Note: the PDK is modified. The flow below ran on IHP SG13G2 with a modified .lib file, in which the cells' delays, pin capacitances and power were randomly rescaled. The results are therefore not those of the original IHP SG13G2. The other PDK files (.lef, .gds, wire RC) are unchanged.

**src/rtl/fifo_arb_pkg.sv**
```systemverilog
// fifo_arb_pkg: shared state type and widths for the fifo write arbiter.
// No ports; imported by rr_picker and fifo_write_arbiter.
package fifo_arb_pkg;
  typedef enum logic {IDLE, BURST} state_t;
  localparam int OWNER_W = 3;
  localparam int BEAT_W = 8;
endpackage

```
**src/rtl/rr_picker.sv**
```systemverilog
// rr_picker: combinational round-robin pick of the first request at or after a pointer.
// Ports: i_req (request vector), i_rr_ptr (search start index),
//        o_winner (index of first set request from i_rr_ptr, wrapping), o_valid (any request).
module rr_picker import fifo_arb_pkg::*; #(
  parameter int N_REQ = 4
) (
  input  logic [N_REQ-1:0]   i_req,
  input  logic [OWNER_W-1:0] i_rr_ptr,
  output logic [OWNER_W-1:0] o_winner,
  output logic               o_valid
);
  logic [N_REQ-1:0]   w_rot;
  logic [OWNER_W-1:0] w_idx;
  logic [OWNER_W:0]   w_sum;
  // Rotate so that i_rr_ptr lands on bit 0; the shift by N_REQ at pointer 0 yields zero.
  assign w_rot = (i_req >> i_rr_ptr) | (i_req << (N_REQ - int'(i_rr_ptr)));
  always_comb begin
    w_idx = '0;
    for (int i = N_REQ - 1; i >= 0; i--) if (w_rot[i]) w_idx = OWNER_W'(i);
  end
  // Rotate back: add the pointer and wrap modulo N_REQ.
  assign w_sum    = {1'b0, w_idx} + {1'b0, i_rr_ptr};
  assign o_winner = (w_sum >= (OWNER_W + 1)'(N_REQ)) ? OWNER_W'(w_sum - (OWNER_W + 1)'(N_REQ)) : w_sum[OWNER_W-1:0];
  assign o_valid  = |i_req;
endmodule

```
**src/rtl/fifo_write_arbiter.sv**
```systemverilog
// fifo_write_arbiter: round-robin, burst-granular sharing of one fifo write port among N_REQ producers.
// Ports: clk, reset (sync, active-high); req/req_data/req_last from producers; grant per-producer
//        beat strobe; fifo_full/fifo_almost_full from the fifo; fifo_wr_en/fifo_wr_data to the fifo;
//        busy (burst in progress), owner (current owner index), abort (registered pulse when the
//        owner drops req mid-burst).
module fifo_write_arbiter import fifo_arb_pkg::*; #(
  parameter int N_REQ             = 4,
  parameter int MAX_BURST         = 8,
  parameter int THROTTLE_ON_AFULL = 1
) (
  input  logic                 clk,
  input  logic                 reset,
  input  logic [N_REQ-1:0]     req,
  input  logic [8*N_REQ-1:0]   req_data,
  input  logic [N_REQ-1:0]     req_last,
  output logic [N_REQ-1:0]     grant,
  input  logic                 fifo_full,
  input  logic                 fifo_almost_full,
  output logic                 fifo_wr_en,
  output logic [7:0]           fifo_wr_data,
  output logic                 busy,
  output logic [OWNER_W-1:0]   owner,
  output logic                 abort
);
  state_t             r_state, w_state_nx;
  logic [OWNER_W-1:0] r_owner, w_owner_nx, r_rr_ptr, w_rr_ptr_nx, w_winner;
  logic [BEAT_W-1:0]  r_beat_cnt, w_beat_cnt_nx, w_beat_inc;
  logic               r_abort, w_abort_nx;
  logic               w_valid, w_eligible, w_own_req, w_own_last, w_accept, w_end;
  logic [7:0]         w_req_x, w_last_x;
  logic [63:0]        w_data_x;

  rr_picker #(.N_REQ(N_REQ)) u_pick (
    .i_req    (req),
    .i_rr_ptr (r_rr_ptr),
    .o_winner (w_winner),
    .o_valid  (w_valid)
  );

  // Widen to the full 3-bit owner range so owner-indexed selects need no bounds logic.
  assign w_req_x    = 8'(req);
  assign w_last_x   = 8'(req_last);
  assign w_data_x   = 64'(req_data);
  assign w_own_req  = w_req_x[r_owner];
  assign w_own_last = w_last_x[r_owner];

  assign w_eligible = w_valid && !fifo_full && !((THROTTLE_ON_AFULL != 0) && fifo_almost_full);
  // Reset gates the write so nothing reaches the fifo in a reset cycle.
  assign w_accept   = (r_state == BURST) && w_own_req && !fifo_full && !reset;
  assign w_beat_inc = r_beat_cnt + 1'b1;
  // A single end event covers last beat, burst cap and owner dropping req.
  assign w_end      = (r_state == BURST) &&
                      (!w_own_req || (w_accept && (w_own_last || w_beat_inc == BEAT_W'(MAX_BURST))));

  assign fifo_wr_en   = w_accept;
  assign grant        = w_accept ? (N_REQ'(1) << r_owner) : '0;
  assign fifo_wr_data = w_data_x[{r_owner, 3'b000} +: 8];
  assign busy         = r_state == BURST;
  assign owner        = r_owner;
  assign abort        = r_abort;

  always_comb begin
    w_state_nx    = r_state;
    w_owner_nx    = r_owner;
    w_rr_ptr_nx   = r_rr_ptr;
    w_beat_cnt_nx = r_beat_cnt;
    w_abort_nx    = 1'b0;
    if (r_state == IDLE) begin
      if (w_eligible) begin
        w_state_nx    = BURST;
        w_owner_nx    = w_winner;
        w_beat_cnt_nx = '0;
      end
    end else begin
      if (w_accept) w_beat_cnt_nx = w_beat_inc;
      if (w_end) begin
        w_state_nx  = IDLE;
        w_rr_ptr_nx = (r_owner == OWNER_W'(N_REQ - 1)) ? '0 : r_owner + 1'b1;
        w_abort_nx  = !w_own_req;
      end
    end
  end

  always_ff @(posedge clk) begin
    if (reset) begin
      r_state    <= IDLE;
      r_owner    <= '0;
      r_rr_ptr   <= '0;
      r_beat_cnt <= '0;
      r_abort    <= 1'b0;
    end else begin
      r_state    <= w_state_nx;
      r_owner    <= w_owner_nx;
      r_rr_ptr   <= w_rr_ptr_nx;
      r_beat_cnt <= w_beat_cnt_nx;
      r_abort    <= w_abort_nx;
    end
  end
endmodule

```
**config.mk**
```make
export PLATFORM = ihp-sg13g2
export DESIGN_NAME = fifo_write_arbiter
export DESIGN_NICKNAME = d
export VERILOG_FILES = /design/src/rtl/fifo_arb_pkg.sv /design/src/rtl/rr_picker.sv /design/src/rtl/fifo_write_arbiter.sv
export SDC_FILE = /design/constraint.sdc
export NUM_CORES = 1
export LEC_CHECK = 0
export BUFFER_PORTS_ARGS = -buffer_cell sg13g2_buf_2
export CAP_MARGIN = 20
export CORE_MARGIN = 25
export CORE_UTILIZATION = 45
export DETAILED_ROUTE_END_ITERATION = 10
export LIB_FILES = /design/modified/sg13g2_stdcell_typ_1p20V_25C.lib
export MAX_ROUTING_LAYER = Metal4
export PLACE_DENSITY = 0.72
export SLEW_MARGIN = 20
export SYNTH_ARGS = -nofsm -noshare
export SYNTH_HDL_FRONTEND = slang
export SYNTH_SLANG_ARGS = --single-unit
```
**constraint.sdc**
```tcl
create_clock -name clk -period 2.9 [get_ports clk]
set_input_delay 0.435 -clock clk [delete_from_list [all_inputs] [get_ports clk]]
set_output_delay 0.435 -clock clk [all_outputs]
set_load 0.005 [all_outputs]
```
**ihp-sg13g2_excerpts/config.mk**
```make
# Some lines of ihp-sg13g2/config.mk
# A value set with ?= is a default, which the design's own settings replace.
export DONT_USE_CELLS += \
sg13g2_lgcp_1 \
sg13g2_sighold \
sg13g2_slgcp_1 \
sg13g2_dfrbp_2
export IO_PLACER_V ?= Metal2
export IO_PLACER_H ?= Metal3
export CORE_MARGIN ?= 17.5
export PLACE_DENSITY ?= 0.65
export MIN_ROUTING_LAYER    ?= Metal2
export MAX_ROUTING_LAYER    ?= Metal5
```
**ihp-sg13g2_excerpts/tech.lef**
```lef
# Some lines of ihp-sg13g2/lef/sg13g2_tech.lef
LAYER Metal1
  TYPE ROUTING ;
  DIRECTION HORIZONTAL ;
  PITCH 0.42 ;
  WIDTH 0.16 ;
END Metal1
LAYER Metal2
  TYPE ROUTING ;
  DIRECTION VERTICAL ;
  PITCH 0.48 ;
  WIDTH 0.20 ;
END Metal2
LAYER Metal3
  TYPE ROUTING ;
  DIRECTION HORIZONTAL ;
  PITCH 0.42 ;
  WIDTH 0.20 ;
END Metal3
LAYER Metal4
  TYPE ROUTING ;
  DIRECTION VERTICAL ;
  PITCH 0.48 ;
  WIDTH 0.20 ;
END Metal4
LAYER Metal5
  TYPE ROUTING ;
  DIRECTION HORIZONTAL ;
  PITCH 0.42 ;
  WIDTH 0.20 ;
END Metal5
# Some lines of ihp-sg13g2/lef/sg13g2_stdcell.lef
SITE CoreSite
  CLASS CORE ;
  SIZE 0.48 BY 3.78 ;
END CoreSite
```
**ihp-sg13g2_excerpts/setRC.tcl**
```tcl
# Some lines of ihp-sg13g2/setRC.tcl
# Resistance in kohm and capacitance in pF, per um of wire. Final timing uses extracted values instead.
set_layer_rc -layer Metal2 -resistance 2.53519E-03 -capacitance 1.69121E-04
set_layer_rc -layer Metal3 -resistance 1.54329E-03 -capacitance 1.82832E-04
set_layer_rc -layer Metal4 -resistance 6.31424E-04 -capacitance 1.66454E-04
set_layer_rc -layer Metal5 -resistance 6.84051E-04 -capacitance 8.57431E-05
set_wire_rc -signal -resistance 2.07259E-03 -capacitance 1.73072E-04
set_wire_rc -clock -resistance 2.48603E-03 -capacitance 1.44812E-04
```
**ihp-sg13g2_excerpts/modified/cells.lib**
```liberty
/* modified .lib: these are not the original PDK's values */
/* An excerpt, not the whole library; the values are the modified ones that the flow read. It holds,
   for a selection of cell families, the type with the most instances after synthesis (run 1). Some
   cells of the worst setup path after layout (run 1) are included. Delay tables are given for some
   arcs of that path, cut to the rows and columns near its slews and loads. Further tables are
   examples, with their first few index points only. Everything else is left out. */
/* /design/modified/sg13g2_stdcell_typ_1p20V_25C.lib (modified) */
library (sg13g2_stdcell_typ_1p20V_25C) {
  delay_model : table_lookup;
  capacitive_load_unit (1,pf);
  leakage_power_unit : "1pW";
  time_unit : "1ns";
  voltage_unit : "1V";
  nom_voltage : 1.2;
  power_lut_template (POWER_7x7ds1) {
    variable_1 : input_transition_time;
    variable_2 : total_output_net_capacitance;
  }
  lu_table_template (TIMING_DELAY_7x7ds1) {
    variable_1 : input_net_transition;
    variable_2 : total_output_net_capacitance;
  }
  power_lut_template (passive_POWER_7x1ds1) {
    variable_1 : input_transition_time;
  }
  cell (sg13g2_a21oi_1) {
    area : 9.072;
    cell_leakage_power : 44.646;
    pin (Y) {
      direction : "output";
      function : "!((A1*A2)+B1)";
      timing () {
        related_pin : "A1";
        timing_sense : negative_unate;
        timing_type : combinational;
        cell_rise (TIMING_DELAY_7x7ds1) {
          index_1 ("0.0186, 0.0966, 0.174");
          index_2 ("0.001, 0.0234, 0.039");
          values ( \
            "0.0759945, 0.289499, 0.435352", \
            "0.117689, 0.342082, 0.488623", \
            "0.140513, 0.386292, 0.534697" \
          );
        }
      }
    }
    pin (A1) {
      direction : "input";
      capacitance : 0.00343587;
    }
    pin (A2) {
      direction : "input";
      capacitance : 0.00347642;
    }
    pin (B1) {
      direction : "input";
      capacitance : 0.00328125;
    }
  }
  cell (sg13g2_and2_1) {
    area : 9.072;
    cell_leakage_power : 81.1899;
    pin (X) {
      direction : "output";
      function : "(A*B)";
      timing () {
        related_pin : "A";
        timing_sense : positive_unate;
        timing_type : combinational;
        cell_rise (TIMING_DELAY_7x7ds1) {
          index_1 ("0.0186, 0.0966");
          index_2 ("0.001, 0.0234");
          values ( \
            "0.0696124, 0.141836", \
            "0.103412, 0.176657" \
          );
        }
      }
    }
    pin (A) {
      direction : "input";
      capacitance : 0.00269511;
    }
    pin (B) {
      direction : "input";
      capacitance : 0.00268829;
    }
  }
  cell (sg13g2_buf_1) {
    area : 7.2576;
    cell_leakage_power : 48.5395;
    pin (X) {
      direction : "output";
      function : "A";
    }
    pin (A) {
      direction : "input";
      capacitance : 0.00217285;
    }
  }
  cell (sg13g2_buf_2) {
    area : 9.072;
    pin (X) {
      direction : "output";
      function : "A";
      timing () {
        related_pin : "A";
        timing_sense : positive_unate;
        timing_type : combinational;
        cell_rise (TIMING_DELAY_7x7ds1) {
          index_1 ("0.0186, 0.0966");
          index_2 ("0.001, 0.0468");
          values ( \
            "0.0577503, 0.129988", \
            "0.0963137, 0.169665" \
          );
        }
      }
    }
    pin (A) {
      direction : "input";
      capacitance : 0.00251449;
    }
  }
  cell (sg13g2_dfrbpq_1) {
    area : 48.9888;
    cell_leakage_power : 290.994;
    pin (Q) {
      direction : "output";
      function : "IQ";
      timing () {
        related_pin : "CLK";
        timing_sense : non_unate;
        timing_type : rising_edge;
        cell_rise (TIMING_DELAY_7x7ds1) {
          index_1 ("0.0186, 0.0966");
          index_2 ("0.001, 0.0234");
          values ( \
            "0.206332, 0.292454", \
            "0.255926, 0.342807" \
          );
        }
      }
    }
    pin (CLK) {
      direction : "input";
      capacitance : 0.00274198;
      internal_power () {
        rise_power (passive_POWER_7x1ds1) {
          index_1 ("0.0186, 0.0966");
          values ( \
            "0.0133666, 0.0128992" \
          );
        }
      }
    }
    pin (D) {
      direction : "input";
      capacitance : 0.00140542;
    }
    pin (RESET_B) {
      direction : "input";
      capacitance : 0.00503579;
    }
    ff (IQ,IQN) {
      clear : "RESET_B'";
      clocked_on : "CLK";
      next_state : "D";
    }
  }
  cell (sg13g2_inv_1) {
    area : 5.4432;
    cell_leakage_power : 48.5125;
    pin (Y) {
      direction : "output";
      function : "!(A)";
    }
    pin (A) {
      direction : "input";
      capacitance : 0.00263805;
    }
  }
  cell (sg13g2_inv_2) {
    area : 7.2576;
    pin (Y) {
      direction : "output";
      function : "!(A)";
      timing () {
        related_pin : "A";
        timing_sense : negative_unate;
        timing_type : combinational;
        cell_rise (TIMING_DELAY_7x7ds1) {
          index_1 ("0.0186, 0.0966");
          index_2 ("0.001, 0.0468");
          values ( \
            "0.0175242, 0.0826161", \
            "0.0329902, 0.124182" \
          );
        }
      }
    }
    pin (A) {
      direction : "input";
      capacitance : 0.00522089;
    }
  }
  cell (sg13g2_mux4_1) {
    area : 38.1024;
    cell_leakage_power : 227.838;
    pin (X) {
      direction : "output";
      function : "(A0*(!S0*!S1))+(A1*(S0*!S1))+(A2*(!S0*S1))+(A3*(S0*S1))";
      timing () {
        related_pin : "A0";
        timing_sense : positive_unate;
        timing_type : combinational;
        cell_rise (TIMING_DELAY_7x7ds1) {
          index_1 ("0.0186, 0.0966, 0.174");
          index_2 ("0.0234, 0.039, 0.0648");
          values ( \
            "0.225862, 0.272628, 0.347761", \
            "0.260274, 0.307057, 0.382389", \
            "0.289919, 0.336724, 0.41209" \
          );
        }
      }
      internal_power () {
        related_pin : "S1";
        rise_power (POWER_7x7ds1) {
          index_1 ("0.0186, 0.0966");
          index_2 ("0.001, 0.0234, 0.039");
          values ( \
            "0.00922122, 0.00959223, 0.0096489", \
            "0.00958504, 0.0100344, 0.0100639" \
          );
        }
      }
    }
    pin (A0) {
      direction : "input";
      capacitance : 0.00269893;
    }
    pin (A1) {
      direction : "input";
      capacitance : 0.00267695;
    }
    pin (A2) {
      direction : "input";
      capacitance : 0.00269762;
    }
    pin (A3) {
      direction : "input";
      capacitance : 0.00275753;
    }
    pin (S0) {
      direction : "input";
      capacitance : 0.00800132;
    }
    pin (S1) {
      direction : "input";
      capacitance : 0.00486751;
    }
  }
  cell (sg13g2_nand3_1) {
    area : 9.072;
    cell_leakage_power : 40.105;
    pin (Y) {
      direction : "output";
      function : "!(A*B*C)";
      timing () {
        related_pin : "B";
        timing_sense : negative_unate;
        timing_type : combinational;
        cell_fall (TIMING_DELAY_7x7ds1) {
          index_1 ("0.0186, 0.0966, 0.174");
          index_2 ("0.001, 0.0234");
          values ( \
            "0.0751739, 0.265987", \
            "0.111814, 0.314522", \
            "0.135976, 0.359002" \
          );
        }
      }
    }
    pin (A) {
      direction : "input";
      capacitance : 0.00302376;
    }
    pin (B) {
      direction : "input";
      capacitance : 0.00315996;
    }
    pin (C) {
      direction : "input";
      capacitance : 0.00312813;
    }
  }
  cell (sg13g2_nor2_1) {
    area : 7.2576;
    cell_leakage_power : 36.4863;
    pin (Y) {
      direction : "output";
      function : "!(A+B)";
      timing () {
        related_pin : "A";
        timing_sense : negative_unate;
        timing_type : combinational;
        cell_rise (TIMING_DELAY_7x7ds1) {
          index_1 ("0.0186, 0.0966");
          index_2 ("0.001, 0.0234");
          values ( \
            "0.0587271, 0.242084", \
            "0.0918548, 0.285656" \
          );
        }
      }
      internal_power () {
        related_pin : "B";
        rise_power (POWER_7x7ds1) {
          index_1 ("0.0186, 0.0966, 0.174");
          index_2 ("0.001, 0.0234, 0.039");
          values ( \
            "0.00315613, 0.00374646, 0.00375", \
            "0.00303827, 0.00338857, 0.00343876", \
            "0.00325599, 0.00335732, 0.00338422" \
          );
        }
      }
    }
    pin (A) {
      direction : "input";
      capacitance : 0.00234132;
    }
    pin (B) {
      direction : "input";
      capacitance : 0.00224768;
    }
  }
  cell (sg13g2_o21ai_1) {
    area : 9.072;
    cell_leakage_power : 101.312;
    pin (Y) {
      direction : "output";
      function : "!((A1+A2)*B1)";
      timing () {
        related_pin : "A1";
        timing_sense : negative_unate;
        timing_type : combinational;
        cell_rise (TIMING_DELAY_7x7ds1) {
          index_1 ("0.0186, 0.0966, 0.174");
          index_2 ("0.001, 0.0234");
          values ( \
            "0.0695152, 0.232572", \
            "0.0991622, 0.266273", \
            "0.118439, 0.295116" \
          );
        }
      }
    }
    pin (A1) {
      direction : "input";
      capacitance : 0.00337155;
    }
    pin (A2) {
      direction : "input";
      capacitance : 0.0033406;
    }
    pin (B1) {
      direction : "input";
      capacitance : 0.00320963;
    }
  }
  cell (sg13g2_or4_1) {
    area : 14.5152;
    cell_leakage_power : 50.8847;
    pin (X) {
      direction : "output";
      function : "(A+B+C+D)";
      timing () {
        related_pin : "A";
        timing_sense : positive_unate;
        timing_type : combinational;
        cell_rise (TIMING_DELAY_7x7ds1) {
          index_1 ("0.0186, 0.0966, 0.174");
          index_2 ("0.001, 0.0234, 0.039");
          values ( \
            "0.120914, 0.245572, 0.324663", \
            "0.198028, 0.322411, 0.401529", \
            "0.251314, 0.377908, 0.456738" \
          );
        }
      }
    }
    pin (A) {
      direction : "input";
      capacitance : 0.00219967;
    }
    pin (B) {
      direction : "input";
      capacitance : 0.00212258;
    }
    pin (C) {
      direction : "input";
      capacitance : 0.00209473;
    }
    pin (D) {
      direction : "input";
      capacitance : 0.00202495;
    }
  }
  cell (sg13g2_tiehi) {
    area : 7.2576;
    cell_leakage_power : 28.4524;
    pin (L_HI) {
      direction : "output";
      function : "1";
    }
  }
  cell (sg13g2_xor2_1) {
    area : 14.5152;
    cell_leakage_power : 118.283;
    pin (X) {
      direction : "output";
      function : "(A^B)";
      timing () {
        related_pin : "A";
        timing_sense : non_unate;
        timing_type : combinational;
        cell_rise (TIMING_DELAY_7x7ds1) {
          index_1 ("0.0186, 0.0966, 0.174");
          index_2 ("0.001, 0.0234");
          values ( \
            "0.0657733, 0.213547", \
            "0.0978204, 0.250619", \
            "0.117432, 0.281826" \
          );
        }
      }
    }
    pin (A) {
      direction : "input";
      capacitance : 0.00574527;
    }
    pin (B) {
      direction : "input";
      capacitance : 0.00513561;
    }
  }
}
```
The following results are with the modified .lib, not the original.
[Use of the excerpt's cells after synthesis (run 1)]
Instances and area
  nor2_1: number 16, area 116.1 um^2
  dfrbpq_1: number 15, area 734.8 um^2
  nand3_1: number 11, area 99.8 um^2
  mux4_1: number 10, area 381.0 um^2
  a21oi_1: number 10, area 90.7 um^2
  inv_1: number 9, area 49.0 um^2
  o21ai_1: number 6, area 54.4 um^2
  buf_1: number 5, area 36.3 um^2
  or4_1: number 4, area 58.1 um^2
  xor2_1: number 4, area 58.1 um^2
  and2_1: number 4, area 36.3 um^2
  buf_2: number 4, area 36.3 um^2
  inv_2: number 1, area 7.3 um^2
  tiehi: number 1, area 7.3 um^2
  types not in the excerpt (20): number 60, area 682.1 um^2
  total: number 160, area 2447.5 um^2

[Worst setup path after layout (run 1), arc by arc]
Extracted parasitics: loads include the wires, and delays are computed at the effective capacitance, not at the whole load.
Launch
  kind: input port to output port
  input arrival: 0.4350 ns
Arc by arc
  buf_2: arc A->X, edges rise->rise, input wire delay 0.0000 ns, input transition 0.0001 ns, fanout 3, load 0.0113 pF, cell delay 0.0647 ns
  buf_1: arc A->X, edges rise->rise, input wire delay 0.0001 ns, input transition 0.0340 ns, fanout 7, load 0.0316 pF, cell delay 0.1491 ns
  mux4_1: arc A0->X, edges rise->rise, input wire delay 0.0004 ns, input transition 0.1386 ns, fanout 8, load 0.0326 pF, cell delay 0.3039 ns
  nand3_1: arc B->Y, edges rise->fall, input wire delay 0.0004 ns, input transition 0.1529 ns, fanout 5, load 0.0175 pF, cell delay 0.2897 ns
  buf_1: arc A->X, edges fall->fall, input wire delay 0.0002 ns, input transition 0.2449 ns, fanout 6, load 0.0249 pF, cell delay 0.1863 ns
  inv_2: arc A->Y, edges fall->rise, input wire delay 0.0003 ns, input transition 0.0882 ns, fanout 4, load 0.0172 pF, cell delay 0.0626 ns
  buf_2: arc A->X, edges rise->rise, input wire delay 0.0001 ns, input transition 0.0515 ns, fanout 1, load 0.0080 pF, cell delay 0.0850 ns
At the end point
  arrival time: 1.5780 ns
  data required time: 2.4650 ns
  path slack: 0.8870 ns

The following results are with the modified .lib, not the original.
==> reports/metrics.csv, run 1 <==
stage,metric,value,unit
die,n_taps,0,
cells_and_area,"Core Util, Final",59.3,%
global_route,GRT Overall Usage,7.46,%
cts,clk root buf,buf_4,
timing,Rel. slew slack,86.4,%
yosys,Yosys cell types,34,
pwr,Peak VDD IR,1180,uV
yosys,leading register cell type out of synthesis,dfrbpq_1,
min_path,HP Class,flop to flop,
timing,Slew Limit Fails,0,
setup_path,worst r2r src,r_rr_ptr[0]$_SDFFE_PP0P_,
timing,# setup viols final,0,
yosys,"FF+latch count, synth",15,
setup_path,critical path required time,2.47,ns
drt,routed wl Metal3,3320,um
global_route,total gr overflow,0,
cells_and_area,ANT cells,0,
yosys,synth warn,1,
setup_path,delay of the slowest critical-path stage,0.30,ns
drt,number of vias per cell,5.51,
yosys,Synth top area share,30.0,%
timing,"Hold Violations, Final",0,
setup_path,FF-to-FF path depth,7,
die,die width,124,um
cells_and_area,Layout area overhead,27.1,%
cts,CTS Sinks,15,
setup_path,category of the critical setup timing path,input pin to primary output,
place,dpl cells,233,
pwr,Leak,70.7,nW
setup_path,CP Launch Type,input pin,
die,Core Footprint,0.00524,mm^2
setup_path,R2R Setup Slk,0.94,ns
setup_path,reg2reg end,owner[0]$_SDFFE_PP0P_,
drt,final WL,5900,um
drt,post-DR wirelength/cell,24.7,um
cts,total CTS buffers,5,
yosys,Syn Inst Count,160,
global_route,"Most Used Layer, Global Route",Metal2,
drt,via count,1318,
cells_and_area,Total Nets Final,284,
cts,Post-CTS Hold Fix Bufs,0,
die,die span in y,124,um
timing,Worst-Margin Slew,0.340,ns
cts,CTS tree,built,
cts,post-CTS sizing,0,
global_route,Metal4 Use GR,0,%
global_route,Metal3 Track Usage GR,10.6,%
yosys,sequential fraction of the synthesis area,30.0,%
setup_path,Buffers & Inverters on Critical Path,5,
cells_and_area,share of layout cells above drive strength 1,28.9,%
global_route,largest net degree at the start of global routing,9,
cts,H-tree depth,2,
setup_path,Worst Setup SP,req[0],
die,Initial Utilization,46.7,%
setup_path,slowest CP cell,mux4_1,
run,max capacitance violation total,0,
yosys,cell taking the most area after synthesis,dfrbpq_1,
setup_path,ordered cell list for the critical path,"buf_2, buf_1, mux4_1, nand3_1, buf_1, inv_2, buf_2",
timing,Peak Freq,497,MHz
setup_path,CP max FO,8,
die,IO Count,62,
drt,initial drt markers,36,
yosys,synth top area cells,"dfrbpq_1, mux4_1, nor2_1, nand3_1, a21oi_1",
min_path,Hold Crit Start,r_rr_ptr[2]$_SDFFE_PP0P_,
setup_path,Crit. End Element,primary output,
place,GPL Wtd Cong,0.751,
die,die area,0.0153,mm^2
yosys,Netlist Area Pre-Place,0.00245,mm^2
setup_path,Worst EP arrival,1.58,ns
global_route,vias in the first global route,1402,
drt,drt drc,0,
cts,Post-CTS Setup Inserts,0,
drt,Final ANT Viol Nets,0,
drt,DRT Pass-1 Iters,4,
timing,max-fanout violation count,0,
place,port buffer count,60,
run_status,outcome,finished clean,
setup_path,"delay-heaviest family, CP",buffers and inverters,
timing,RSZ-0062 raised after global routing,no,
global_route,GR Layer Usage Metal2,10.8,%
min_path,Hold Path End,r_rr_ptr[2]$_SDFFE_PP0P_,
global_route,initial antenna violation count,0,
yosys,Synth Area per Inst,15.3,um^2
cts,clock buffer depth,2,
drt,Metal2 wire length,2450,um
global_route,first-pass GRT wire length,9190,um
cts,clock latency on the worst-skew pair,0.19,ns
timing,Final Cycle Share,69.4,%
timing,Setup TNS,0,ns
min_path,WHS Path Cells,2,
timing,minimum clock period,2.01,ns
die,row count,19,
pwr,PD cells,190,mW/mm^2
cells_and_area,fin cells,239,
cts,Worst-path clk slew,0.03,ns
timing,Setup Skew,0.00691,ns
place,DP HPWL,5060,um
drt,Metal4 routed WL,133,um
cells in the final DEF (no fill, tap or decap), types with 3 or more instances in the layout:
| cell type | count |
|---|---|
| or4_1 | 4 |
| o21ai_1 | 6 |
| nand3b_1 | 5 |
| nor2_1 | 16 |
| mux4_1 | 10 |
| a22oi_1 | 4 |
| buf_2 | 60 |
| mux2_1 | 3 |
| nor2b_1 | 4 |
| dfrbpq_1 | 15 |
| xor2_1 | 4 |
| nand3_1 | 11 |
| buf_4 | 5 |
| tiehi | 15 |
| a21oi_1 | 10 |
| inv_1 | 10 |
| nor3_1 | 9 |
| buf_1 | 12 |
| and2_1 | 4 |
| nand2_1 | 9 |
| nand2b_1 | 5 |
| xnor2_1 | 3 |
worst max-delay path by stage:
stage                                 end  slack (ns)  depth (start not counted)
3_5_place_dp   r_beat_cnt[7]$_SDFFE_PP0P_        0.86                          8
5_1_grt             owner[0]$_SDFFE_PP0P_        0.68                          7
6_report                       fifo_wr_en        0.89                          7
2_1_floorplan  r_beat_cnt[7]$_SDFFE_PP0P_        1.34                          7
4_1_cts                        fifo_wr_en        0.89                          7
3_3_place_gp   r_beat_cnt[7]$_SDFFE_PP0P_        0.87                          8
where the power goes:
| group | internal [W] | switching (W) |
|---|---|---|
| Clock | 0.0000645 | 0.0000469 |
| Sequential | 0.000347 | 0.00000517 |
| Combinational | 0.0000749 | 0.0000533 |
metal layers:
layer,vias up,part of all wire [%]
Metal3,24,56
Metal1,738,-
Metal4,0,2.3
Metal5,-,0
Metal2,556,42
cell type report:
type,instances,area (um^2)
clock buffer,5,72.6
tie,16,116
timing repair buffer,72,631
inverter,10,56.2
fill,312,2130
sequential,15,735
clock inverter,1,5.44
multi-input combinational,120,1490
state kept, by name (all words and copies together), names as in the netlist:
| signal | cells |
|---|---|
| abort | 1 |
| busy | 1 |
| owner | 2 |
| r_beat_cnt | 8 |
| r_rr_ptr | 3 |
Yosys cell counts, drive strengths merged, types with 4 or more instances:
| cell | n |
|---|---|
| nor2 | 16 |
| buf | 13 |
| nand2b | 5 |
| nand3b | 5 |
| nand3 | 11 |
| a21oi | 10 |
| a22oi | 4 |
| and2 | 4 |
| nor2b | 4 |
| xor2 | 4 |
| nand2 | 10 |
| dfrbpq | 15 |
| or4 | 4 |
| inv | 10 |
| mux4 | 10 |
| o21ai | 6 |
| nor3 | 11 |
kinds of logic (layout without fill, tap and decap cells):
logic type | count (synthesis) | count (layout) | share of synthesized area [%]
AOI/OAI and AO/OA | 23 | 23 | 9.41
xor gates and xnor gates | 7 | 7 | 4.15
buffers and inverters | 23 | 88 | 8.38
DFF | 15 | 15 | 30.0
muxes | 13 | 13 | 17.8
other | 2 | 16 | 0.593
and+or+nand+nor | 77 | 77 | 29.7
worst register-to-register path, stage delays in order (launching register included):
cell and delay (ns):
dfrbpq_1 0.31, buf_1 0.15, buf_1 0.18, nand2b_1 0.17, a21oi_1 0.18, nor3_1 0.33, a221oi_1 0.27, nand3b_1 0.20
metrics by stage:
step	worst slack [ns]	cell area, um^2	hold WS [ns]	total power (W)
after floorplan	1.34	2550	0.393	0.000440
after global placement	0.875	3030	0.356	0.000483
after detailed placement	0.856	3030	0.367	0.000484
after CTS	0.888	3110	0.380	0.000595
after global routing	0.682	3110	0.409	0.000618
final	0.887	3110	0.372	0.000592
Note: power is estimated with default switching activity, not from simulation.
==> run 2: changes to the inputs <==
- PLACE_DENSITY: 0.72 -> 0.75
- clock period: 2.9 -> 1.7 ns (I/O delays scaled with it)
The following results are with the modified .lib, not the original.
==> run 2 against run 1 <==
  * Flip-flop and latch count unchanged
  * Sequential share of layout area decreased by 0.43 points
  * Count of clock-buffer cells in the layout unchanged
  * Sequential power increased by 71%
  * Largest power group unchanged
==> reports/metrics.csv, run 2 (synthesized netlist as in run 1, its figures left out) <==
stage,metric,value,unit,change
global_route,total gr overflow,0,,unchanged
run,max capacitance violation total,0,,unchanged
cts,Worst-path clk slew,0.04,ns,was 0.03 ns
timing,Rel. slew slack,89.3,%,was 86.4%
drt,post-DR wirelength/cell,26.3,um,was 24.7 um
setup_path,Worst EP arrival,1.63,ns,was 1.58 ns
timing,Final Cycle Share,95.1,%,
cells_and_area,"leading cell type in the layout, fill and taps excluded",buf_2,,unchanged
timing,Peak Freq,619,MHz,
timing,Slew Limit Fails,0,,unchanged
die,IO Count,62,,unchanged
pwr,Peak VDD IR,3180,uV,was 1180 uV
place,GPL Wtd Cong,0.790,,was 0.751
global_route,vias in the first global route,1421,,was 1402
place,Post-DP Area,0.00308,mm^2,was 0.00303 mm^2
cts,CTS Sinks,15,,unchanged
place,Setup WS pre-CTS,0.124,ns,was 0.856 ns
cells_and_area,# fillers,292,,was 312
die,die span in y,124,um,unchanged
setup_path,CP max FO,8,,unchanged
setup_path,CP Launch Type,flop,,was input pin
drt,drt drc,0,,unchanged
timing,minimum clock period,1.62,ns,
setup_path,critical path required time,1.71,ns,was 2.47 ns
timing,Worst-Margin Slew,0.269,ns,was 0.340 ns
setup_path,Crit. End Element,flop,,was primary output
cts,clock latency on the worst-skew pair,0.19,ns,about the same
global_route,first-pass GRT wire length,9420,um,was 9190 um
cts,CTS tree,built,,unchanged
place,port buffer count,60,,unchanged
timing,# setup viols final,0,,unchanged
drt,DRT Pass-1 Iters,4,,unchanged
cts,clk root buf,buf_4,,unchanged
die,die area,0.0153,mm^2,unchanged
cells_and_area,sequential cell area,740,um^2,was 735 um^2
cells_and_area,most frequent cells in the layout,"buf_2, buf_1, nor2_1, tiehi, dfrbpq_1",,"was buf_2, nor2_1, dfrbpq_1, tiehi, buf_1"
cells_and_area,share of layout cells above drive strength 1,31.3,%,was 28.9%
drt,Metal2 wire length,2820,um,was 2450 um
cells_and_area,post-route cell area,0.00319,mm^2,was 0.00311 mm^2
global_route,largest net degree at the start of global routing,9,,unchanged
die,Core Footprint,0.00524,mm^2,unchanged
drt,Final ANT Viol Nets,0,,unchanged
timing,Setup TNS,0,ns,unchanged
drt,initial drt markers,98,,was 36
cells_and_area,max reg flops,8,,unchanged
cells_and_area,area occupied by multi-input gates,0.00151,mm^2,was 0.00149 mm^2
pwr,PD cells,322,mW/mm^2,was 190 mW/mm^2
place,DP HPWL,5410,um,was 5060 um
cells_and_area,Layout area overhead,30.4,%,was 27.1%
cells_and_area,Total Nets Final,291,,was 284
global_route,GRT Overall Usage,7.69,%,was 7.46%
global_route,initial antenna violation count,0,,unchanged
cts,Post-CTS Hold Fix Bufs,0,,unchanged
run_status,outcome,finished clean,,unchanged
drt,Metal4 routed WL,191,um,was 133 um
drt,final WL,6480,um,was 5900 um
drt,number of vias per cell,5.76,,was 5.51
setup_path,category of the critical setup timing path,flop to flop,,was input pin to primary output
min_path,HP Class,input pin to flop,,was flop to flop
min_path,WHS Path Cells,2,,unchanged
timing,post-route setup slack,0.0841,ns,was 0.887 ns
timing,Fin Hold WS,0.265,ns,was 0.372 ns
cells_and_area,Reg with most FFs,r_beat_cnt,,unchanged
cts,clock buffer depth,2,,unchanged
drt,via count,1416,,was 1318
setup_path,FF-to-FF path depth,6,,was 7
die,Initial Utilization,46.7,%,unchanged
cts,H-tree depth,2,,unchanged
die,die width,124,um,unchanged
timing,"Hold Violations, Final",0,,unchanged
pwr,Leak,70.5,nW,was 70.7 nW
drt,routed wl Metal3,3470,um,was 3320 um
die,row count,19,,unchanged
cts,total CTS buffers,5,,unchanged
die,n_taps,0,,unchanged
timing,Setup Skew,0.00709,ns,was 0.00691 ns
timing,max-fanout violation count,0,,unchanged
cells_and_area,ANT cells,0,,unchanged
-- run 2: cell types whose count changed in the layout (fill, tap and decap cells not counted) --
cell / delta
nor2b_1: -1
a21oi_2: +1
nor2b_2: +1
dfrbpq_1: -3
nor3_2: +1
buf_1: +5
nor3_1: -1
buf_4: +1
dfrbpq_2: +3
buf_2: +1
a21oi_1: -1
-- run 2: power by group --
| group | internal, W | switching, W |
|---|---|---|
| Clock | 0.000110 | 0.0000812 |
| Sequential | 0.000594 | 0.00000846 |
| Combinational | 0.000134 | 0.0000986 |
| Total | 0.000838 | 0.000188 |
-- run 2: per-stage QoR --
stage / util (%) / cells / power [W]
3_3_place_gp: 58.8 / 239 / 0.000829
6_report: 60.9 / 246 / 0.00103
4_1_cts: 60.2 / 245 / 0.00102
3_5_place_dp: 58.8 / 239 / 0.000832
2_1_floorplan: - / 174 / 0.000751
5_1_grt: 60.9 / 246 / 0.00107
-- run 2: worst paths after layout --
check / start / to / slack (ns)
setup reg to reg: r_rr_ptr[0]$_SDFFE_PP0P_ / owner[0]$_SDFFE_PP0P_ / 0.08
hold / removal: reset / busy$_SDFF_PP0_ / 0.26
setup / recovery: r_rr_ptr[0]$_SDFFE_PP0P_ / owner[0]$_SDFFE_PP0P_ / 0.08
hold reg to reg: r_beat_cnt[5]$_SDFFE_PP0P_ / r_beat_cnt[5]$_SDFFE_PP0P_ / 0.44
-- run 2: worst max-delay path, cell delays in order (launching register included) --
cell and delay, ns:
dfrbpq_2 0.29, buf_1 0.15, nor2_1 0.11, a22oi_1 0.17
a21oi_1 0.21, a221oi_1 0.33, nand3b_1 0.17
-- run 2: area by class of cell --
cell class	count	area share, %
repair buffers	79	21.7
multi-input cells	120	47.3
inverters	10	1.76
clock inverters	1	0.171
tie cells	16	3.64
clock buffers	5	2.27
flip-flops and latches	15	23.2
-- run 2: what timing repair did --
item | 4_1_cts | 5_1_grt
setup buffers | 0 | 1
setup endpoints to repair | 0 | 10
endpoints found under the hold margin | 0 | 0
gates resized for setup | 0 | 7
-- run 2: metal layers --
metal	global-route usage [%]	share of wire, %	vias to the layer above
Metal4	0.0298	2.9	0
Metal1	-	-	749
Metal2	11.4	43	622
Metal5	-	0	-
Metal3	10.8	54	45
==> run 3: changes to the inputs <==
--- a/config.mk
+++ b/config.mk
@@ -8,6 +8,8 @@
 export BUFFER_PORTS_ARGS = -buffer_cell sg13g2_buf_2
 export CAP_MARGIN = 20
-export CORE_MARGIN = 25
-export CORE_UTILIZATION = 45
+export CELL_PAD_IN_SITES_DETAIL_PLACEMENT = 0
+export CELL_PAD_IN_SITES_GLOBAL_PLACEMENT = 1
+export CORE_MARGIN = 18
+export CORE_UTILIZATION = 34
 export DETAILED_ROUTE_END_ITERATION = 10
 export LIB_FILES = /design/modified/sg13g2_stdcell_typ_1p20V_25C.lib
==> constraint.sdc (replaced) <==
create_clock -name clk -period 1.7 [get_ports clk]
set_input_delay 0.255 -clock clk [delete_from_list [all_inputs] [get_ports clk]]
set_output_delay 0.255 -clock clk [all_outputs]
set_load 0.1 [all_outputs]
The following results are with the modified .lib, not the original.
==> run 3 against run 2 <==
  * Count of clock-buffer cells in the layout grew 2
  * Cell area grew 7.5%
  * Global-route usage grew 0.79 points
  * Sequential power is essentially flat
==> reports/metrics.csv, run 3 (synthesized netlist as in run 1, its figures left out) <==
stage,metric,value,unit,change
timing,RSZ-0062 raised after global routing,no,,
global_route,GRT Overall Usage,8.48,%,was 7.69%
die,row count,22,,was 19
setup_path,worst r2r src,r_rr_ptr[0]$_SDFFE_PP0P_,,unchanged
die,n_taps,0,,unchanged
setup_path,FF-to-FF path depth,6,,unchanged
drt,via count,1396,,was 1416
cells_and_area,most frequent cells in the layout,"buf_2, buf_1, nor2_1, tiehi, nand3_1",,"was buf_2, buf_1, nor2_1, tiehi, dfrbpq_1"
cells_and_area,Reg with most FFs,r_beat_cnt,,unchanged
cts,clock latency on the worst-skew pair,0.19,ns,about the same
setup_path,R2R Setup Slk,0.18,ns,was 0.08 ns
die,die area,0.0146,mm^2,was 0.0153 mm^2
cts,clk root buf,buf_4,,unchanged
setup_path,CP Launch Type,flop,,unchanged
die,die span in y,121,um,was 124 um
timing,Setup Skew,0.00823,ns,was 0.00709 ns
place,Setup WS pre-CTS,0.0724,ns,was 0.124 ns
die,IO Count,62,,unchanged
die,die width,121,um,was 124 um
timing,max-fanout violation count,0,,unchanged
cells_and_area,share of layout cells above drive strength 1,34.3,%,was 31.3%
cells_and_area,"Core Util, Final",48.8,%,was 60.9%
setup_path,category of the critical setup timing path,flop to primary output,,was flop to flop
cts,CTS Sinks,15,,unchanged
cts,total CTS buffers,5,,unchanged
global_route,initial antenna violation count,0,,unchanged
timing,Rel. slew slack,89.4,%,was 89.3%
cts,CTS tree,built,,unchanged
setup_path,Worst Setup SP,owner[0]$_SDFFE_PP0P_,,was r_rr_ptr[0]$_SDFFE_PP0P_
place,DP HPWL,5430,um,was 5410 um
timing,Peak Freq,615,MHz,was 619 MHz
timing,"Hold Violations, Final",0,,unchanged
pwr,Tot Pwr,0.00116,W,was 0.00103 W
drt,number of vias per cell,5.50,,was 5.76
place,port buffer count,60,,unchanged
min_path,HP Class,input pin to flop,,unchanged
setup_path,reg2reg end,owner[0]$_SDFFE_PP0P_,,unchanged
drt,Metal4 routed WL,141,um,was 191 um
drt,initial drt markers,63,,was 98
cells_and_area,Layout area overhead,40.2,%,was 30.4%
drt,Final ANT Viol Nets,0,,unchanged
place,GPL Wtd Cong,0.780,,was 0.790
cells_and_area,"leading cell type in the layout, fill and taps excluded",buf_2,,unchanged
cts,Post-CTS Hold Fix Bufs,0,,unchanged
drt,routed wl Metal3,3250,um,was 3470 um
timing,minimum clock period,1.63,ns,was 1.62 ns
pwr,Leak,118,nW,was 70.5 nW
setup_path,CP max FO,6,,was 8
timing,Fin Hold WS,0.273,ns,was 0.265 ns
global_route,largest net degree at the start of global routing,9,,unchanged
drt,drt drc,0,,unchanged
cts,Worst-path clk slew,0.04,ns,about the same
timing,post-route setup slack,0.0730,ns,was 0.0841 ns
drt,DRT Pass-1 Iters,4,,unchanged
drt,Metal2 wire length,3000,um,was 2820 um
die,Initial Utilization,34.8,%,was 46.7%
die,Core Footprint,0.00703,mm^2,was 0.00524 mm^2
setup_path,Crit. End Element,primary output,,was flop
min_path,WHS Path Cells,2,,unchanged
timing,Final Cycle Share,95.7,%,was 95.1%
cts,H-tree depth,2,,unchanged
timing,Slew Limit Fails,0,,unchanged
global_route,first-pass GRT wire length,9620,um,was 9420 um
pwr,Peak VDD IR,3200,uV,was 3180 uV
pwr,PD cells,338,mW/mm^2,was 322 mW/mm^2
setup_path,critical path required time,1.44,ns,was 1.71 ns
cells_and_area,ANT cells,0,,unchanged
setup_path,Worst Setup EP,fifo_wr_data[1],,was owner[0]$_SDFFE_PP0P_
global_route,vias in the first global route,1500,,was 1421
timing,Worst-Margin Slew,0.266,ns,was 0.269 ns
drt,post-DR wirelength/cell,25.2,um,was 26.3 um
cells_and_area,max reg flops,8,,unchanged
cts,clock buffer depth,2,,unchanged
setup_path,Worst EP arrival,1.37,ns,was 1.63 ns
cells_and_area,Total Nets Final,297,,was 291
global_route,total gr overflow,0,,unchanged
timing,# setup viols final,0,,unchanged
run_status,outcome,finished clean,,unchanged
run,max capacitance violation total,0,,unchanged
drt,final WL,6390,um,was 6480 um
run 3: cell count changes in the layout (fill, tap and decap cells not counted), sizes merged:
cell	previous run	this run
buf	84	92
run 3: what timing repair did:
item | 4_1_cts | 5_1_grt
cloned | 0 | 0
setup buffers | 0 | 1
endpoints found under the setup margin | 5 | 5
pin swaps | 0 | 3
gates resized for setup | 1 | 8
run 3: how the worst min path moves through the flow:
stage                                          start                    endpoint  slack [ns]
after detailed placement  r_beat_cnt[6]$_SDFFE_PP0P_  r_beat_cnt[6]$_SDFFE_PP0P_        0.42
after global routing                           reset    r_rr_ptr[2]$_SDFFE_PP0P_        0.27
after CTS                                      reset    r_rr_ptr[2]$_SDFFE_PP0P_        0.26
after floorplan           r_beat_cnt[5]$_SDFFE_PP0P_  r_beat_cnt[5]$_SDFFE_PP0P_        0.39
final                                          reset    r_rr_ptr[2]$_SDFFE_PP0P_        0.27
after global placement    r_beat_cnt[5]$_SDFFE_PP0P_  r_beat_cnt[5]$_SDFFE_PP0P_        0.42
run 3: cell type report:
| type | instances | area, um^2 |
|---|---|---|
| Tie cell | 16 | 116 |
| Timing Repair Buffer | 85 | 880 |
| Fill cell | 446 | 3590 |
| Sequential cell | 15 | 744 |
| Multi-Input combinational cell | 120 | 1540 |
| Clock buffer | 7 | 87.1 |
| Inverter | 10 | 56.2 |
| Clock inverter | 1 | 5.44 |
run 3: power by group:
| group | internal (W) | switching [W] |
|---|---|---|
| clock | 0.000124 | 0.0000940 |
| combinational | 0.000141 | 0.000198 |
| sequential | 0.000594 | 0.00000806 |
| total | 0.000858 | 0.000300 |
run 3: per-stage QoR:
stage	cell area [um^2]	setup TNS (ns)	std cells
finish	3430	0	254
global route	3430	0	254
CTS	3400	0	253
detailed placement	3300	0	245
global placement	3300	0	245
floorplan	2590	-1.58	174
run 3: worst max-delay path, stage by stage, from the launching register on:
cell      delay, ns
dfrbpq_2       0.28
buf_1          0.19
buf_2          0.22
mux4_1         0.28
buf_2          0.21
run 3: routing by layer:
layer	vias to the layer above	part of all wire, %	track usage (%)
Metal5	-	0	-
Metal2	611	47	13.7
Metal3	19	51	11.0
Metal4	0	2.2	0
Metal1	766	-	-
